==> config.mk <==
export PLATFORM = ihp-sg13g2
export DESIGN_NAME = bus_arbiter_6502_flat
export DESIGN_NICKNAME = d
export VERILOG_FILES = /design/src/rtl/bus_arbiter_6502_if.sv /design/src/rtl/bus_arbiter_6502.sv /design/src/flat_wrapper.sv
export SDC_FILE = /design/constraint.sdc
export NUM_CORES = 1
export LEC_CHECK = 0
export ABC_AREA = 1
export BUFFER_PORTS_ARGS = -buffer_cell sg13g2_buf_1
export CORE_MARGIN = 18
export CORE_UTILIZATION = 35
export DETAILED_ROUTE_END_ITERATION = 8
export PLACE_DENSITY = 0.66
export SETUP_SLACK_MARGIN = 0.4
export SYNTH_ARGS = -nofsm -noshare
export SYNTH_HDL_FRONTEND = slang
export SYNTH_SLANG_ARGS = --single-unit
==> constraint.sdc <==
create_clock -name clk -period 0.8 [get_ports clk]
set_input_delay 0 -clock clk [delete_from_list [all_inputs] [get_ports clk]]
set_output_delay 0 -clock clk [all_outputs]
set_load 0.05 [all_outputs]
==> src/rtl/bus_arbiter_6502_if.sv <==
// Signal bundle between bus_arbiter_6502 and its neighbours (core, DMA engine, RAM).
// slave is the arbiter's view; master is the view of the blocks around it.
interface bus_arbiter_6502_if;
  logic [15:0] cpu_addr;
  logic [7:0]  cpu_dout;
  logic        cpu_we;
  logic        cpu_rd;
  logic        cpu_sync;
  logic        cpu_rdy;
  logic [7:0]  cpu_din;

  logic        dma_req;
  logic        dma_we;
  logic [15:0] dma_addr;
  logic [7:0]  dma_wdata;
  logic        dma_gnt;
  logic [7:0]  dma_rdata;
  logic        dma_rvalid;

  logic [15:0] mem_addr;
  logic [7:0]  mem_wdata;
  logic        mem_we;
  logic        mem_rd;
  logic [7:0]  mem_rdata;

  modport slave (
    input  cpu_addr, cpu_dout, cpu_we, cpu_rd, cpu_sync,
    output cpu_rdy, cpu_din,
    input  dma_req, dma_we, dma_addr, dma_wdata,
    output dma_gnt, dma_rdata, dma_rvalid,
    output mem_addr, mem_wdata, mem_we, mem_rd,
    input  mem_rdata
  );

  modport master (
    output cpu_addr, cpu_dout, cpu_we, cpu_rd, cpu_sync,
    input  cpu_rdy, cpu_din,
    output dma_req, dma_we, dma_addr, dma_wdata,
    input  dma_gnt, dma_rdata, dma_rvalid,
    input  mem_addr, mem_wdata, mem_we, mem_rd,
    output mem_rdata
  );
endinterface

==> src/rtl/bus_arbiter_6502.sv <==
// Shares the RAM port between the 6502 core and one DMA requester; DMA is granted at opcode fetches.
// Optional starvation guard enabled by defining ARB_STARVE_GUARD_EN.
module bus_arbiter_6502 #(
  parameter int MAX_BURST    = 8,
  parameter int STARVE_LIMIT = 64
) (
  input  logic                 clk,
  input  logic                 reset,
  bus_arbiter_6502_if.slave    io_bus
);

  localparam logic [1:0] ST_CPU     = 2'd0;
  localparam logic [1:0] ST_HANDOFF = 2'd1;
  localparam logic [1:0] ST_DMA     = 2'd2;
  localparam logic [1:0] ST_RETURN  = 2'd3;

  localparam logic [1:0] OWN_NONE = 2'd0;
  localparam logic [1:0] OWN_CPU  = 2'd1;
  localparam logic [1:0] OWN_DMA  = 2'd2;

  if (MAX_BURST < 1 || MAX_BURST > 255 || STARVE_LIMIT < 1) begin : g_param_check
    $error("bus_arbiter_6502: MAX_BURST must be 1..255 and STARVE_LIMIT at least 1");
  end

  logic [1:0]  r_state;
  logic [1:0]  w_state_next;
  logic [7:0]  r_burst_cnt;
  logic [7:0]  w_burst_cnt_next;
  logic [1:0]  r_rd_owner;
  logic [1:0]  w_rd_owner_next;
  logic [7:0]  r_cpu_din;
  logic [7:0]  r_dma_rdata;

  logic        w_cpu_phase;
  logic        w_dma_access;
  logic        w_burst_last;
  logic        w_starved;
  logic        w_grant;
  logic        w_dma_rvalid;

  logic [15:0] w_mem_addr;
  logic [7:0]  w_mem_wdata;
  logic        w_mem_we;
  logic        w_mem_rd;

  assign w_cpu_phase  = (r_state == ST_CPU);
  assign w_dma_access = (r_state == ST_DMA) & io_bus.dma_req;
  assign w_burst_last = (r_burst_cnt == 8'(MAX_BURST - 1));
  assign w_grant      = w_cpu_phase & io_bus.dma_req & io_bus.cpu_rd & (io_bus.cpu_sync | w_starved);

`ifdef ARB_STARVE_GUARD_EN
  localparam int SW = $clog2(STARVE_LIMIT + 1);

  logic [SW-1:0] r_starve_cnt;

  // Once saturated, any CPU read becomes a legal handoff point.
  assign w_starved = (r_starve_cnt == SW'(STARVE_LIMIT));

  always_ff @(posedge clk) begin
    if (reset) begin
      r_starve_cnt <= '0;
    end else if (w_grant) begin
      r_starve_cnt <= '0;
    end else if (w_cpu_phase && io_bus.dma_req && !w_starved) begin
      r_starve_cnt <= r_starve_cnt + SW'(1);
    end
  end
`else
  assign w_starved = 1'b0;
`endif

  always_comb begin
    w_state_next     = r_state;
    w_burst_cnt_next = r_burst_cnt;
    case (r_state)
      ST_CPU: begin
        if (w_grant) begin
          w_state_next = ST_HANDOFF;
        end
      end
      ST_HANDOFF: begin
        w_state_next     = ST_DMA;
        w_burst_cnt_next = '0;
      end
      ST_DMA: begin
        if (!io_bus.dma_req) begin
          w_state_next = ST_RETURN;
        end else begin
          w_burst_cnt_next = r_burst_cnt + 8'd1;
          if (w_burst_last) begin
            w_state_next = ST_RETURN;
          end
        end
      end
      ST_RETURN: begin
        w_state_next     = ST_CPU;
        w_burst_cnt_next = '0;
      end
      default: begin
        w_state_next     = ST_CPU;
        w_burst_cnt_next = '0;
      end
    endcase
  end

  // RAM port mux; a CPU write beats a simultaneous CPU read.
  always_comb begin
    w_mem_addr  = '0;
    w_mem_wdata = '0;
    w_mem_we    = 1'b0;
    w_mem_rd    = 1'b0;
    if (!reset) begin
      if (w_cpu_phase) begin
        w_mem_addr  = io_bus.cpu_addr;
        w_mem_wdata = io_bus.cpu_dout;
        w_mem_we    = io_bus.cpu_we;
        w_mem_rd    = io_bus.cpu_rd & ~io_bus.cpu_we;
      end else if (w_dma_access) begin
        w_mem_addr  = io_bus.dma_addr;
        w_mem_wdata = io_bus.dma_wdata;
        w_mem_we    = io_bus.dma_we;
        w_mem_rd    = ~io_bus.dma_we;
      end
    end
  end

  always_comb begin
    w_rd_owner_next = OWN_NONE;
    if (w_mem_rd) begin
      w_rd_owner_next = w_cpu_phase ? OWN_CPU : OWN_DMA;
    end
  end

  always_ff @(posedge clk) begin
    if (reset) begin
      r_state     <= ST_CPU;
      r_burst_cnt <= '0;
      r_rd_owner  <= OWN_NONE;
      r_cpu_din   <= '0;
      r_dma_rdata <= '0;
    end else begin
      r_state     <= w_state_next;
      r_burst_cnt <= w_burst_cnt_next;
      r_rd_owner  <= w_rd_owner_next;
      if (r_rd_owner == OWN_CPU) begin
        r_cpu_din <= io_bus.mem_rdata;
      end
      if (r_rd_owner == OWN_DMA) begin
        r_dma_rdata <= io_bus.mem_rdata;
      end
    end
  end

  // Read data passes straight through in its delivery cycle, then is held.
  assign w_dma_rvalid      = ~reset & (r_rd_owner == OWN_DMA);
  assign io_bus.cpu_rdy    = reset | w_cpu_phase;
  assign io_bus.cpu_din    = (!reset && r_rd_owner == OWN_CPU) ? io_bus.mem_rdata : r_cpu_din;
  assign io_bus.dma_gnt    = ~reset & w_dma_access;
  assign io_bus.dma_rvalid = w_dma_rvalid;
  assign io_bus.dma_rdata  = w_dma_rvalid ? io_bus.mem_rdata : r_dma_rdata;
  assign io_bus.mem_addr   = w_mem_addr;
  assign io_bus.mem_wdata  = w_mem_wdata;
  assign io_bus.mem_we     = w_mem_we;
  assign io_bus.mem_rd     = w_mem_rd;

endmodule

==> src/flat_wrapper.sv <==
// flat-port wrapper written by rule: the top's interface ports become plain ports
module bus_arbiter_6502_flat 
#(
  parameter int MAX_BURST    = 8,
  parameter int STARVE_LIMIT = 64
)
  (clk, reset, io_bus_cpu_addr, io_bus_cpu_dout, io_bus_cpu_we, io_bus_cpu_rd, io_bus_cpu_sync, io_bus_cpu_rdy, io_bus_cpu_din, io_bus_dma_req, io_bus_dma_we, io_bus_dma_addr, io_bus_dma_wdata, io_bus_dma_gnt, io_bus_dma_rdata, io_bus_dma_rvalid, io_bus_mem_addr, io_bus_mem_wdata, io_bus_mem_we, io_bus_mem_rd, io_bus_mem_rdata);
  bus_arbiter_6502_if io_bus_i ();
  input  logic clk;
  input  logic reset;
  input wire logic [$bits(io_bus_i.cpu_addr)-1:0] io_bus_cpu_addr;
  input wire logic [$bits(io_bus_i.cpu_dout)-1:0] io_bus_cpu_dout;
  input wire logic [$bits(io_bus_i.cpu_we)-1:0] io_bus_cpu_we;
  input wire logic [$bits(io_bus_i.cpu_rd)-1:0] io_bus_cpu_rd;
  input wire logic [$bits(io_bus_i.cpu_sync)-1:0] io_bus_cpu_sync;
  output wire logic [$bits(io_bus_i.cpu_rdy)-1:0] io_bus_cpu_rdy;
  output wire logic [$bits(io_bus_i.cpu_din)-1:0] io_bus_cpu_din;
  input wire logic [$bits(io_bus_i.dma_req)-1:0] io_bus_dma_req;
  input wire logic [$bits(io_bus_i.dma_we)-1:0] io_bus_dma_we;
  input wire logic [$bits(io_bus_i.dma_addr)-1:0] io_bus_dma_addr;
  input wire logic [$bits(io_bus_i.dma_wdata)-1:0] io_bus_dma_wdata;
  output wire logic [$bits(io_bus_i.dma_gnt)-1:0] io_bus_dma_gnt;
  output wire logic [$bits(io_bus_i.dma_rdata)-1:0] io_bus_dma_rdata;
  output wire logic [$bits(io_bus_i.dma_rvalid)-1:0] io_bus_dma_rvalid;
  output wire logic [$bits(io_bus_i.mem_addr)-1:0] io_bus_mem_addr;
  output wire logic [$bits(io_bus_i.mem_wdata)-1:0] io_bus_mem_wdata;
  output wire logic [$bits(io_bus_i.mem_we)-1:0] io_bus_mem_we;
  output wire logic [$bits(io_bus_i.mem_rd)-1:0] io_bus_mem_rd;
  input wire logic [$bits(io_bus_i.mem_rdata)-1:0] io_bus_mem_rdata;
  assign io_bus_i.cpu_addr = io_bus_cpu_addr;
  assign io_bus_i.cpu_dout = io_bus_cpu_dout;
  assign io_bus_i.cpu_we = io_bus_cpu_we;
  assign io_bus_i.cpu_rd = io_bus_cpu_rd;
  assign io_bus_i.cpu_sync = io_bus_cpu_sync;
  assign io_bus_cpu_rdy = io_bus_i.cpu_rdy;
  assign io_bus_cpu_din = io_bus_i.cpu_din;
  assign io_bus_i.dma_req = io_bus_dma_req;
  assign io_bus_i.dma_we = io_bus_dma_we;
  assign io_bus_i.dma_addr = io_bus_dma_addr;
  assign io_bus_i.dma_wdata = io_bus_dma_wdata;
  assign io_bus_dma_gnt = io_bus_i.dma_gnt;
  assign io_bus_dma_rdata = io_bus_i.dma_rdata;
  assign io_bus_dma_rvalid = io_bus_i.dma_rvalid;
  assign io_bus_mem_addr = io_bus_i.mem_addr;
  assign io_bus_mem_wdata = io_bus_i.mem_wdata;
  assign io_bus_mem_we = io_bus_i.mem_we;
  assign io_bus_mem_rd = io_bus_i.mem_rd;
  assign io_bus_i.mem_rdata = io_bus_mem_rdata;
  bus_arbiter_6502 #(.MAX_BURST(MAX_BURST), .STARVE_LIMIT(STARVE_LIMIT)) u_core (.clk(clk), .reset(reset), .io_bus(io_bus_i));
endmodule
Word-level counts from Yosys, hierarchy flattened
Cells that the tools add are included.
{ "totals": {"reg_bits": 28, "output_inout_bits": 45} }
{ "op_classes": {"add_sub_neg": 1, "n_eq_ne": 9, "muxes": 21, "bitwise": 12, "n_reduce_logical": 8} }
{ "op_table": {"columns": ["operator", "n"], "rows": [
  ["$mux 16", 3],
  ["$mux 8", 6],
  ["$pmux 8 s2", 1],
  ["$add 8x1->8 const B", 1],
  ["$eq 8x3->1 const B", 1],
  ["$mux 2", 4],
  ["$pmux 2 s4", 1],
  ["$and 1x1->1", 7],
  ["$eq 2x2->1 const B", 3],
  ["$mux 1", 6],
  ["$eq 2x1->1 const B", 2],
  ["$ne 2x2->1 const B", 2],
  ["$not 1->1", 4],
  ["$reduce_and 2->1", 2],
  ["$reduce_or 2->1", 2],
  ["$ne 3x2->1 const B", 1],
  ["$logic_not 2->1", 1],
  ["$reduce_bool 2->1", 1],
  ["$logic_and 1x1->1", 1],
  ["$logic_not 1->1", 1],
  ["$or 1x1->1", 1]
]} }

Logic depth before layout (Yosys ltp)
Gate-level depths: netlist of run 1.
{ "depth": {"ltp_word": 7, "depth_mapped": 8, "depth_no_buf": 7} }

Worst setup path before layout of run 1
OpenSTA, ideal clock, no wires.
{ "synth_path": {"path_type": "register to output", "start": "reg u_core.r_rd_owner[0]", "end": "out io_bus_dma_rdata[0]", "t_arrival_ns": 1.134, "t_required_ns": 0.800, "slack_ns": -0.334, "stages_incl_launch_ff": 7, "path_cell_list": "dfrbpq_1 > inv_1 > nand2_2 > nor2_2 > inv_2 > buf_4 > o21ai_1"} }
{ "synth_between": {"elab_chain_cells": 3} }
{ "synth_rtl": {"columns": ["item", "line", "text"], "rows": [
  ["from (decl)", "bus_arbiter_6502.sv:29", "logic [1:0] r_rd_owner;"],
  ["from (signal assigned)", "bus_arbiter_6502.sv:144", "r_rd_owner <= w_rd_owner_next;"],
  ["$eq 2x2->1", "bus_arbiter_6502.sv:155", "assign w_dma_rvalid = ~reset & (r_rd_owner == OWN_DMA);"],
  ["$and 1x1->1", "bus_arbiter_6502.sv:155", null],
  ["via io_bus_dma_rvalid", "flat_wrapper.sv:24", "output wire logic [$bits(io_bus_i.dma_rvalid)-1:0] io_bus_dma_rvalid;"],
  ["$mux 8", "bus_arbiter_6502.sv:160", "assign io_bus.dma_rdata = w_dma_rvalid ? io_bus.mem_rdata : r_dma_rdata;"],
  ["to (decl)", "flat_wrapper.sv:23", "output wire logic [$bits(io_bus_i.dma_rdata)-1:0] io_bus_dma_rdata;"]
]} }
The timed path passes the listed nets, and every way through them passes these cells.

Final worst setup path of run 1
{ "layout_path": {"start": "reg u_core.r_state[1]", "end": "out io_bus_mem_wdata[2]"} }
{ "layout_between": {"elab_chain_cells": 5, "word_cells_on_any_way": 6, "cone_classes": "1 x eq/ne; 3 x mux; 1 x bitwise; 1 x reduce/logical"} }
{ "layout_rtl": {"columns": ["item", "line", "text"], "rows": [
  ["from (decl)", "bus_arbiter_6502.sv:25", "logic [1:0] r_state;"],
  ["from (signal assigned)", "bus_arbiter_6502.sv:142", "r_state <= w_state_next;"],
  ["$eq 2x2->1", "bus_arbiter_6502.sv:47", "assign w_dma_access = (r_state == ST_DMA) & io_bus.dma_req;"],
  ["$and 1x1->1", "bus_arbiter_6502.sv:47", null],
  ["$mux 8", "bus_arbiter_6502.sv:118", "end else if (w_dma_access) begin"],
  ["$mux 8 *", "bus_arbiter_6502.sv:113", "if (w_cpu_phase) begin"],
  ["$mux 8 *", "bus_arbiter_6502.sv:112", "if (!reset) begin"],
  ["to (decl)", "flat_wrapper.sv:26", "output wire logic [$bits(io_bus_i.mem_wdata)-1:0] io_bus_mem_wdata;"]
]} }
Mark *: on every way between the ends. The rest lies on a longest branch, timed or not.

==> impl_metrics.ini, run 1 <==
[status]
run_status = finished with violations
violated_checks = negative hold slack, negative setup slack

[power_and_ir_drop]
power.share.combinational_pct = 25.9
pwr-share-clk_pct = 17.3
p_switching_mw = 0.794
switching_share_pct = 23.3
internal_power_mw = 2.61
power.density_cell_area_mw_per_mm2 = 565
finalPower_mw = 3.40
power.leakage_nw = 250
max-vdd-ir-drop_mv = 4.51
power.share.sequential_pct = 56.8

[detailed_routing]
metal3_length_um = 3710
drt_iter0_drc = 91
average_wire_per_standard_cell_um = 20.9
remaining_drc_errors = 0
via_per_inst = 4.82
firstDrtPassIters = 4
routed_wirelength_um = 9370
route.layer.metal2.wl_um = 5570
ant_nets = 0
vias = 2165
metal4WireLength_um = 101

[timing]
grt_setup_unrepaired = true
timing.clock.skew_ps = 4.36
timing_hold_violations_final = 1
setup_violations = 60
timing.slew.headroom_pct = 92.5
fin_setup_tns_ps = -9110
fmaxAchievable_ghz = 0.948
min_period_over_period_pct = 132
worst-slew-pin-transition_ps = 189
fanout_violations = 0
fin_ws_ps = -255
report.final.slew_viol_count = 0
timing.final.crit_period_ps = 1060
worst_hold_margin_ps = -38.3

[logic_synthesis]
synth.cell_area_mm2 = 0.00329
synth_compound_area_share_pct = 18.5
synth_mux_area_share_pct = 0
synthCells = 254
seq_area_frac_synth_pct = 41.7
ys_warn_count = 1
synth.avg_cell_area_um2 = 13.0
post_synth_and_or_nand_nor_area_fraction_pct = 27.1
synth-seq-cells = 28
yosys.cell_types.count = 21
synth_comb_area_leader = simple AND/OR/NAND/NOR gates
yosys.area_share.xor_xnor_pct = 0

[hold_path]
hold_start = io_bus_dma_we
hold_path.class = in -> reg

[floorplanning]
core_area_mm2 = 0.00912
die_w_um = 133
placementRows = 25
io-pin-count = 108
chipHeight_um = 133
fp.dieArea_mm2 = 0.0177
initial_core_util_pct = 36.1
tap_cells = 0

[cts]
cts_tree = done
clk_path_buf_depth = 2
clk-insertion-delay-late_ps = 200
cts_max_level = 2
tritoncts_buffers = 5
path_clk_slew_ps = 50
tritoncts_num_sinks = 28
ctsRootBufferMaster = buf_4

[cells_and_area]
finish.net_count = 511
post-route-util_pct = 66.0
highest_count_cells_in_the_layout_ignoring_fill_and_taps = 92 x buf_1, 65 x buf_8, 61 x o21ai_1
layoutNonFillerInstCount = 449
layout.cells.most_common = buf_1
layout.filler_cells = 489
antenna_cells_inserted = 0
drive_gt1_share_pct = 32.1
layout-area-overhead-vs-synth_pct = 83.0

[setup_path]
worstReg2RegStart = u_core.r_state[1]$_SDFFE_PP0P_
timing.critical_path.fanout_max = 8
cp_launch_point = u_core.r_state[1]$_SDFFE_PP0P_
startpoint_type = register
criticalPathCategory = reg -> out
worst-endpoint-required_ps = 800
worst_ep_arrival_ps = 1060
setup.worst_path.end_class = output pin

[global_route]
wire_length_of_the_first_global_routing_pass_um = 13900
grt_use_total_pct = 7.12
grt_pass1_vias = 2137
global_route.overflow_total = 0
grt_max_degree = 9
grt_antenna_before_repair = 0

[place]
port_buffers = 107
post-place-cells = 412
hpwl_um = 7620
globalplace.congestion = 0.630

[run]
timing.max_cap.violations = 0
cell usage after synthesis:
master / n / area, um2
nand3_1: 21 / 191
nor2_2: 3 / 32.7
buf_8: 2 / 47.2
inv_1: 43 / 234
buf_1: 1 / 7.26
dfrbpq_1: 28 / 1370
nand2_1: 29 / 210
nand2_2: 22 / 240
inv_8: 1 / 18.1
tiehi: 1 / 7.26
nor2b_1: 3 / 27.2
and3_1: 1 / 12.7
o21ai_1: 61 / 553
buf_4: 4 / 58.1
a21oi_1: 6 / 54.4
nand2b_1: 2 / 18.1
nor3_1: 6 / 54.4
inv_2: 4 / 29.0
nor2_1: 13 / 94.3
nand4_1: 1 / 10.9
buf_2: 2 / 18.1
power by group through the flow:
stage,clock network (mW),registers (mW),logic [mW]
CTS,0.608,1.93,0.846
global route,0.663,1.93,0.932
finish,0.588,1.93,0.881
global placement,0,1.96,0.792
floorplan,0,1.96,0.390
detailed placement,0,1.96,0.802
worst paths after layout:
kind	depth (start not counted)	slack (ps)	end
setup reg to reg	7	-80	u_core.r_burst_cnt[3]$_SDFFE_PP0P_
hold reg to reg	2	300	u_core.r_dma_rdata[1]$_SDFFE_PP0P_
hold / removal	2	-40	u_core.r_rd_owner[1]$_SDFF_PP0_
setup / recovery	7	-260	io_bus_mem_wdata[2]
area by class of cell:
cell class                 instances  area (um2)  share of cell area, %
inverter                          48         316                   5.24
clock buffer                       8        94.3                   1.57
sequential                        28        1380                   22.9
timing repair buffer             169        2440                   40.5
tie                               28         203                   3.38
multi-input combinational        168        1590                   26.3
stage by stage:
step	setup WS, ps	hold slack [ps]	cell area [um2]
after floorplan	-316	58.7	3620
after global placement	2.78	164	5330
after detailed placement	-71.8	167	5330
after CTS	-231	-46.7	5750
after global routing	-315	-53.8	6020
final	-255	-38.3	6020
state kept, by name (all words and copies together), names as in the netlist:
register and cells:
u_core.r_burst_cnt 8, u_core.r_cpu_din 8, u_core.r_state 2, u_core.r_dma_rdata 8, u_core.r_rd_owner 2
layer usage:
metal	part of all wire, %	global-route usage [%]	vias up
Metal1	-	-	1198
Metal4	1.1	0	0
Metal3	40	10.4	37
Metal5	0	0	-
Metal2	59	19.3	930
repair_timing:
item                                    CTS  global route
pin swaps                                21            20
endpoints found under the hold margin     1             1
resized for setup                        30            27
setup buffers                            23             6
endpoints found under the setup margin   73            73
worst max-delay path: stages (launching register included):
cell and delay (ps):
dfrbpq_2 220, nand2_2 80, nor2_2 90, buf_8 110, buf_16 80, nand2_2 50
o21ai_1 90, buf_8 140
cells by family after synthesis:
logic type | count (synthesis)
AND/OR/NAND/NOR | 101
AO/OA/AOI/OAI | 67
buffers and inverters | 57
flip-flops | 28
other | 1
(Power assumes the default switching activity.)
==> inputs of run 2 (changes only) <==
Settings changed: PLACE_DENSITY 0.66 to default, PLACE_DENSITY_LB_ADDON from default to 0.12.
==> run 2 against run 1 <==
  * The run still ends with negative hold slack, negative setup slack unresolved
  * Critical endpoint is now io_bus_dma_rdata[2]
  * Critical path depth did not move
  * Cell count rose by 1.6%
  * Clock skew rose by 0.91 ps
  * Highest routed layer unchanged
==> impl_metrics.ini, run 2 (synthesized netlist as in run 1, its figures left out) <==
[status]
run_status = finished with violations
violated_checks = negative hold slack, negative setup slack

[place]
globalplace.congestion = 0.590
post-place-cells = 415
hpwl_um = 7480
port_buffers = 107

[floorplanning]
tap_cells = 0
chipHeight_um = 133
core_area_mm2 = 0.00912
fp.dieArea_mm2 = 0.0177
placementRows = 25
initial_core_util_pct = 36.1
die_w_um = 133
io-pin-count = 108

[cells_and_area]
drive_gt1_share_pct = 31.1
highest_count_cells_in_the_layout_ignoring_fill_and_taps = 102 x buf_1, 64 x buf_8, 61 x o21ai_1
reg.largest.list = u_core.r_burst_cnt (8), u_core.r_cpu_din (8), u_core.r_dma_rdata (8)
layoutNonFillerInstCount = 456
layout.cells.most_common = buf_1
antenna_cells_inserted = 0
multi_input_area_mm2 = 0.00158
ff_latch_area_mm2 = 0.00138
finish.net_count = 518
layout.filler_cells = 498
layout-area-overhead-vs-synth_pct = 82.5

[setup_path]
timing.critical_path.slowest_stage_cell = dfrbpq_1
timing.critical_path.cells = inv_2, nand2_2, nor2_2, inv_4, buf_8, o21ai_1, buf_8
startpoint_type = register
critical_path.n_buffers_inverters = 4
max_stage_delay_ps = 180
setup.worst_path.end_class = output pin
criticalPathCategory = reg -> out
worst-endpoint-required_ps = 800
timing.critical_path.fanout_max = 7
critical-path-top-cell-by-count = buf_8
rr_worst_depth = 10
cp.depth = 7
crit_family = buffers and inverters
worst_ep_arrival_ps = 1030

[global_route]
grt_max_degree = 9
grt_antenna_before_repair = 0
global_route.overflow_total = 0
grt_use_total_pct = 7.05
grt_pass1_vias = 2161
wire_length_of_the_first_global_routing_pass_um = 13800

[power_and_ir_drop]
max-vdd-ir-drop_mv = 4.12
power.density_cell_area_mw_per_mm2 = 564
power.leakage_nw = 249

[hold_path]
hold_path_depth = 3
hold_path.class = in -> reg

[timing]
report.final.slew_viol_count = 0
fin_ws_ps = -227
setup_violations = 56
worst_hold_margin_ps = -5.60
fanout_violations = 0
worst-slew-pin-transition_ps = 183
grt_setup_unrepaired = true
timing.slew.headroom_pct = 92.7
fmaxAchievable_ghz = 0.974
min_period_over_period_pct = 128
timing.final.crit_period_ps = 1030
fin_setup_tns_ps = -8840
timing.clock.skew_ps = 5.27
timing_hold_violations_final = 1

[detailed_routing]
route.layer.metal2.wl_um = 5350
via_per_inst = 4.77
average_wire_per_standard_cell_um = 20.4
remaining_drc_errors = 0
ant_nets = 0
firstDrtPassIters = 4
metal4WireLength_um = 163
vias = 2173
routed_wirelength_um = 9290
metal3_length_um = 3780
drt_iter0_drc = 143

[cts]
tritoncts_buffers = 5
ctsRootBufferMaster = buf_4
cts_max_level = 2
clk-insertion-delay-late_ps = 200
cts_tree = done
clk_path_buf_depth = 2
tritoncts_num_sinks = 28
path_clk_slew_ps = 50

[run]
timing.max_cap.violations = 0
[run 2: cell types whose count changed in the layout (fill, tap and decap cells not counted), moves of 2 or more]
cell	previous run	this run
nand2_1	27	25
nor2_2	12	10
buf_1	92	102
nand2_2	24	26
nor2_1	4	6
[run 2: where the power goes]
group          total [mW]  switching, mW  internal [mW]
sequential           1.93         0.0107           1.92
combinational       0.888          0.469          0.418
clock               0.566          0.293          0.273
[run 2: layer usage]
metal	part of all wire [%]	vias to the layer above	GRT usage, %
Metal1	-	1213	-
Metal4	1.8	0	0
Metal2	58	934	18.6
Metal5	0	-	0
Metal3	41	26	10.6
[run 2: repair_timing]
| item | in CTS | in global routing |
|---|---|---|
| setup buffers | 22 | 11 |
| endpoints found under the hold margin | 1 | 1 |
| pin swaps | 19 | 13 |
| endpoints found under the setup margin | 73 | 73 |
| gates resized for setup | 35 | 22 |
[run 2: path summary, 6_finish.rpt]
check | to | slack (ps) | start
min | u_core.r_rd_owner[0]$_SDFF_PP0_ | -6 | io_bus_cpu_rd
max reg2reg | u_core.r_cpu_din[0]$_SDFFE_PP0P_ | -110 | u_core.r_rd_owner[0]$_SDFF_PP0_
max | io_bus_dma_rdata[2] | -230 | u_core.r_rd_owner[0]$_SDFF_PP0_
min reg2reg | u_core.r_dma_rdata[1]$_SDFFE_PP0P_ | 300 | u_core.r_dma_rdata[1]$_SDFFE_PP0P_
[run 2: final cells by class]
type | instances | share of cell area, %
multi-input cells | 168 | 26.4
clock buffers | 8 | 1.57
flip-flops and latches | 28 | 23.0
repair buffers | 176 | 40.5
inverters | 48 | 5.14
tie cells | 28 | 3.39
[run 2: metrics by stage]
step	total power [mW]	instance area, um2	setup WS [ps]	util, %
2_1_floorplan	2.35	3620	-316	-
3_3_place_gp	2.77	5310	6.59	58.3
3_5_place_dp	2.77	5310	-11.8	58.3
4_1_cts	3.38	5780	-220	63.4
5_1_grt	3.51	6000	-316	65.8
6_report	3.39	6000	-227	65.8
[run 2: worst register-to-register path, stage delays in order (launching register included)]
cell and delay (ps):
dfrbpq_1 180, inv_2 40, nor2_2 30, inv_2 30
buf_1 70, buf_1 70, buf_1 70, buf_2 80
buf_8 80, nand3_1 80, o21ai_1 60
==> inputs of run 3 (changes only) <==
Settings changed: MAX_ROUTING_LAYER from default to Metal4.
==> run 3 against run 2 <==
  * The run still ends with negative hold slack, negative setup slack unresolved
  * Die area did not move
  * Sequential power barely moved
  * Combinational power barely moved
  * First-iteration DRC count rose by 2.1%
  * Highest routed layer unchanged
==> impl_metrics.ini, run 3 (synthesized netlist as in run 1, its figures left out) <==
[cells_and_area]
drive_gt1_share_pct = 31.1
finish.net_count = 518
reg.largest.list = u_core.r_burst_cnt (8), u_core.r_cpu_din (8), u_core.r_dma_rdata (8)
layoutNonFillerInstCount = 456
highest_count_cells_in_the_layout_ignoring_fill_and_taps = 102 x buf_1, 64 x buf_8, 61 x o21ai_1
final_non_filler_cell_area_mm2 = 0.00600
antenna_cells_inserted = 0
layout.filler_cells = 498
layout.cells.most_common = buf_1
layout-area-overhead-vs-synth_pct = 82.5

[global_route]
grt_max_degree = 9
grt_antenna_before_repair = 0
grt_pass1_vias = 2178
wire_length_of_the_first_global_routing_pass_um = 13800
global_route.overflow_total = 0
grt_use_total_pct = 9.83

[power_and_ir_drop]
power.share.combinational_pct = 26.2
power.leakage_nw = 249
power.share.sequential_pct = 57.0
max-vdd-ir-drop_mv = 4.12
p_switching_mw = 0.777
internal_power_mw = 2.61
power.density_cell_area_mw_per_mm2 = 565
switching_share_pct = 22.9
pwr-share-clk_pct = 16.8

[status]
run_status = finished with violations
violated_checks = negative hold slack, negative setup slack

[timing]
grt_setup_unrepaired = true
fmaxAchievable_ghz = 0.973
fin_setup_tns_ps = -8910
worst-slew-pin-transition_ps = 183
setup_violations = 56
min_period_over_period_pct = 129
timing.clock.skew_ps = 4.26
timing.final.crit_period_ps = 1030
report.final.slew_viol_count = 0
fin_ws_ps = -228
timing_hold_violations_final = 1
timing.slew.headroom_pct = 92.7
fanout_violations = 0
worst_hold_margin_ps = -6.06

[floorplanning]
placementRows = 25
fp.dieArea_mm2 = 0.0177
core_area_mm2 = 0.00912
io-pin-count = 108
initial_core_util_pct = 36.1
chipHeight_um = 133
die_w_um = 133
tap_cells = 0

[place]
globalplace.congestion = 0.741
post-place-cells = 415
hpwl_um = 7480
port_buffers = 107
dpl_cell_area_mm2 = 0.00531

[setup_path]
timing.critical_path.fanout_max = 7
timing.critical_path.slowest_stage_cell = dfrbpq_1
max_stage_delay_ps = 180
setup.worst_path.end_class = output pin
r2r_setup_slack_ps = -110
critical-path-top-cell-by-count = buf_8
critical_path.n_buffers_inverters = 4
crit_family = buffers and inverters
worst-endpoint-required_ps = 800
startpoint_type = register
worst_ep_arrival_ps = 1030
criticalPathCategory = reg -> out
timing.critical_path.cells = inv_2, nand2_2, nor2_2, inv_4, buf_8, o21ai_1, buf_8

[cts]
cts_tree = done
tritoncts_num_sinks = 28
path_clk_slew_ps = 50
clk_path_buf_depth = 2
tritoncts_buffers = 5
clk-insertion-delay-late_ps = 200
cts_max_level = 2
ctsRootBufferMaster = buf_4

[detailed_routing]
drt_iter0_drc = 146
ant_nets = 0
firstDrtPassIters = 4
via_per_inst = 4.80
routed_wirelength_um = 9330
remaining_drc_errors = 0
average_wire_per_standard_cell_um = 20.5
vias = 2188

[hold_path]
hold_path.class = in -> reg

[run]
timing.max_cap.violations = 0
==> run 3: final timing paths <==
path | start | end | cells after the start
worst max-delay path | u_core.r_rd_owner[0]$_SDFF_PP0_ | io_bus_dma_rdata[2] | 7
worst min-delay path | io_bus_cpu_rd | u_core.r_rd_owner[0]$_SDFF_PP0_ | 3
worst max register to register | u_core.r_rd_owner[0]$_SDFF_PP0_ | u_core.r_cpu_din[0]$_SDFFE_PP0P_ | 10
worst min register to register | u_core.r_dma_rdata[1]$_SDFFE_PP0P_ | u_core.r_dma_rdata[1]$_SDFFE_PP0P_ | 2
==> run 3: power by group through the flow <==
stage / clock, mW / combinational, mW / sequential (mW)
finish: 0.570 / 0.889 / 1.93
global route: 0.640 / 0.940 / 1.93
CTS: 0.584 / 0.866 / 1.93
detailed placement: 0 / 0.811 / 1.96
global placement: 0 / 0.805 / 1.96
floorplan: 0 / 0.390 / 1.96
==> run 3: worst reg2reg max path, stage by stage, from the launching register on <==
cell      delay, ps
dfrbpq_1        180
inv_2            40
nor2_2           30
inv_2            30
buf_1            70
buf_1            70
buf_1            60
buf_2            80
buf_8            80
nand3_1          80
o21ai_1          60
==> run 3: repair_timing <==
| action | 4_1_cts | 5_1_grt |
|---|---|---|
| setup endpoints to repair | 73 | 73 |
| setup buffers | 22 | 11 |
| resized for setup | 35 | 22 |
| pin swaps | 19 | 13 |
| hold endpoints to repair | 1 | 1 |
==> run 3: metrics by stage <==
step                total power, mW  setup slack, ps  utilization, %
global route                   3.51             -316            65.8
finish                         3.39             -228            65.8
global placement               2.77             6.59            58.3
floorplan                      2.35             -316               -
detailed placement             2.77            -11.8            58.3
CTS                            3.38             -220            63.4
==> run 3: routing by layer <==
layer / routed length (um) / vias up / global-route usage, %
Metal4: 68 / 0 / 0
Metal5: 0 / - / -
Metal1: - / 1214 / -
Metal2: 5480 / 951 / 18.6
Metal3: 3790 / 23 / 10.6
==> run 3: area by class of cell <==
cell class / count / area (um2) / area share [%]
inverter: 48 / 308 / 5.14
multi-input combinational: 168 / 1580 / 26.4
clock buffer: 8 / 94.3 / 1.57
sequential: 28 / 1380 / 23.0
tie: 28 / 203 / 3.39
timing repair buffer: 176 / 2430 / 40.5
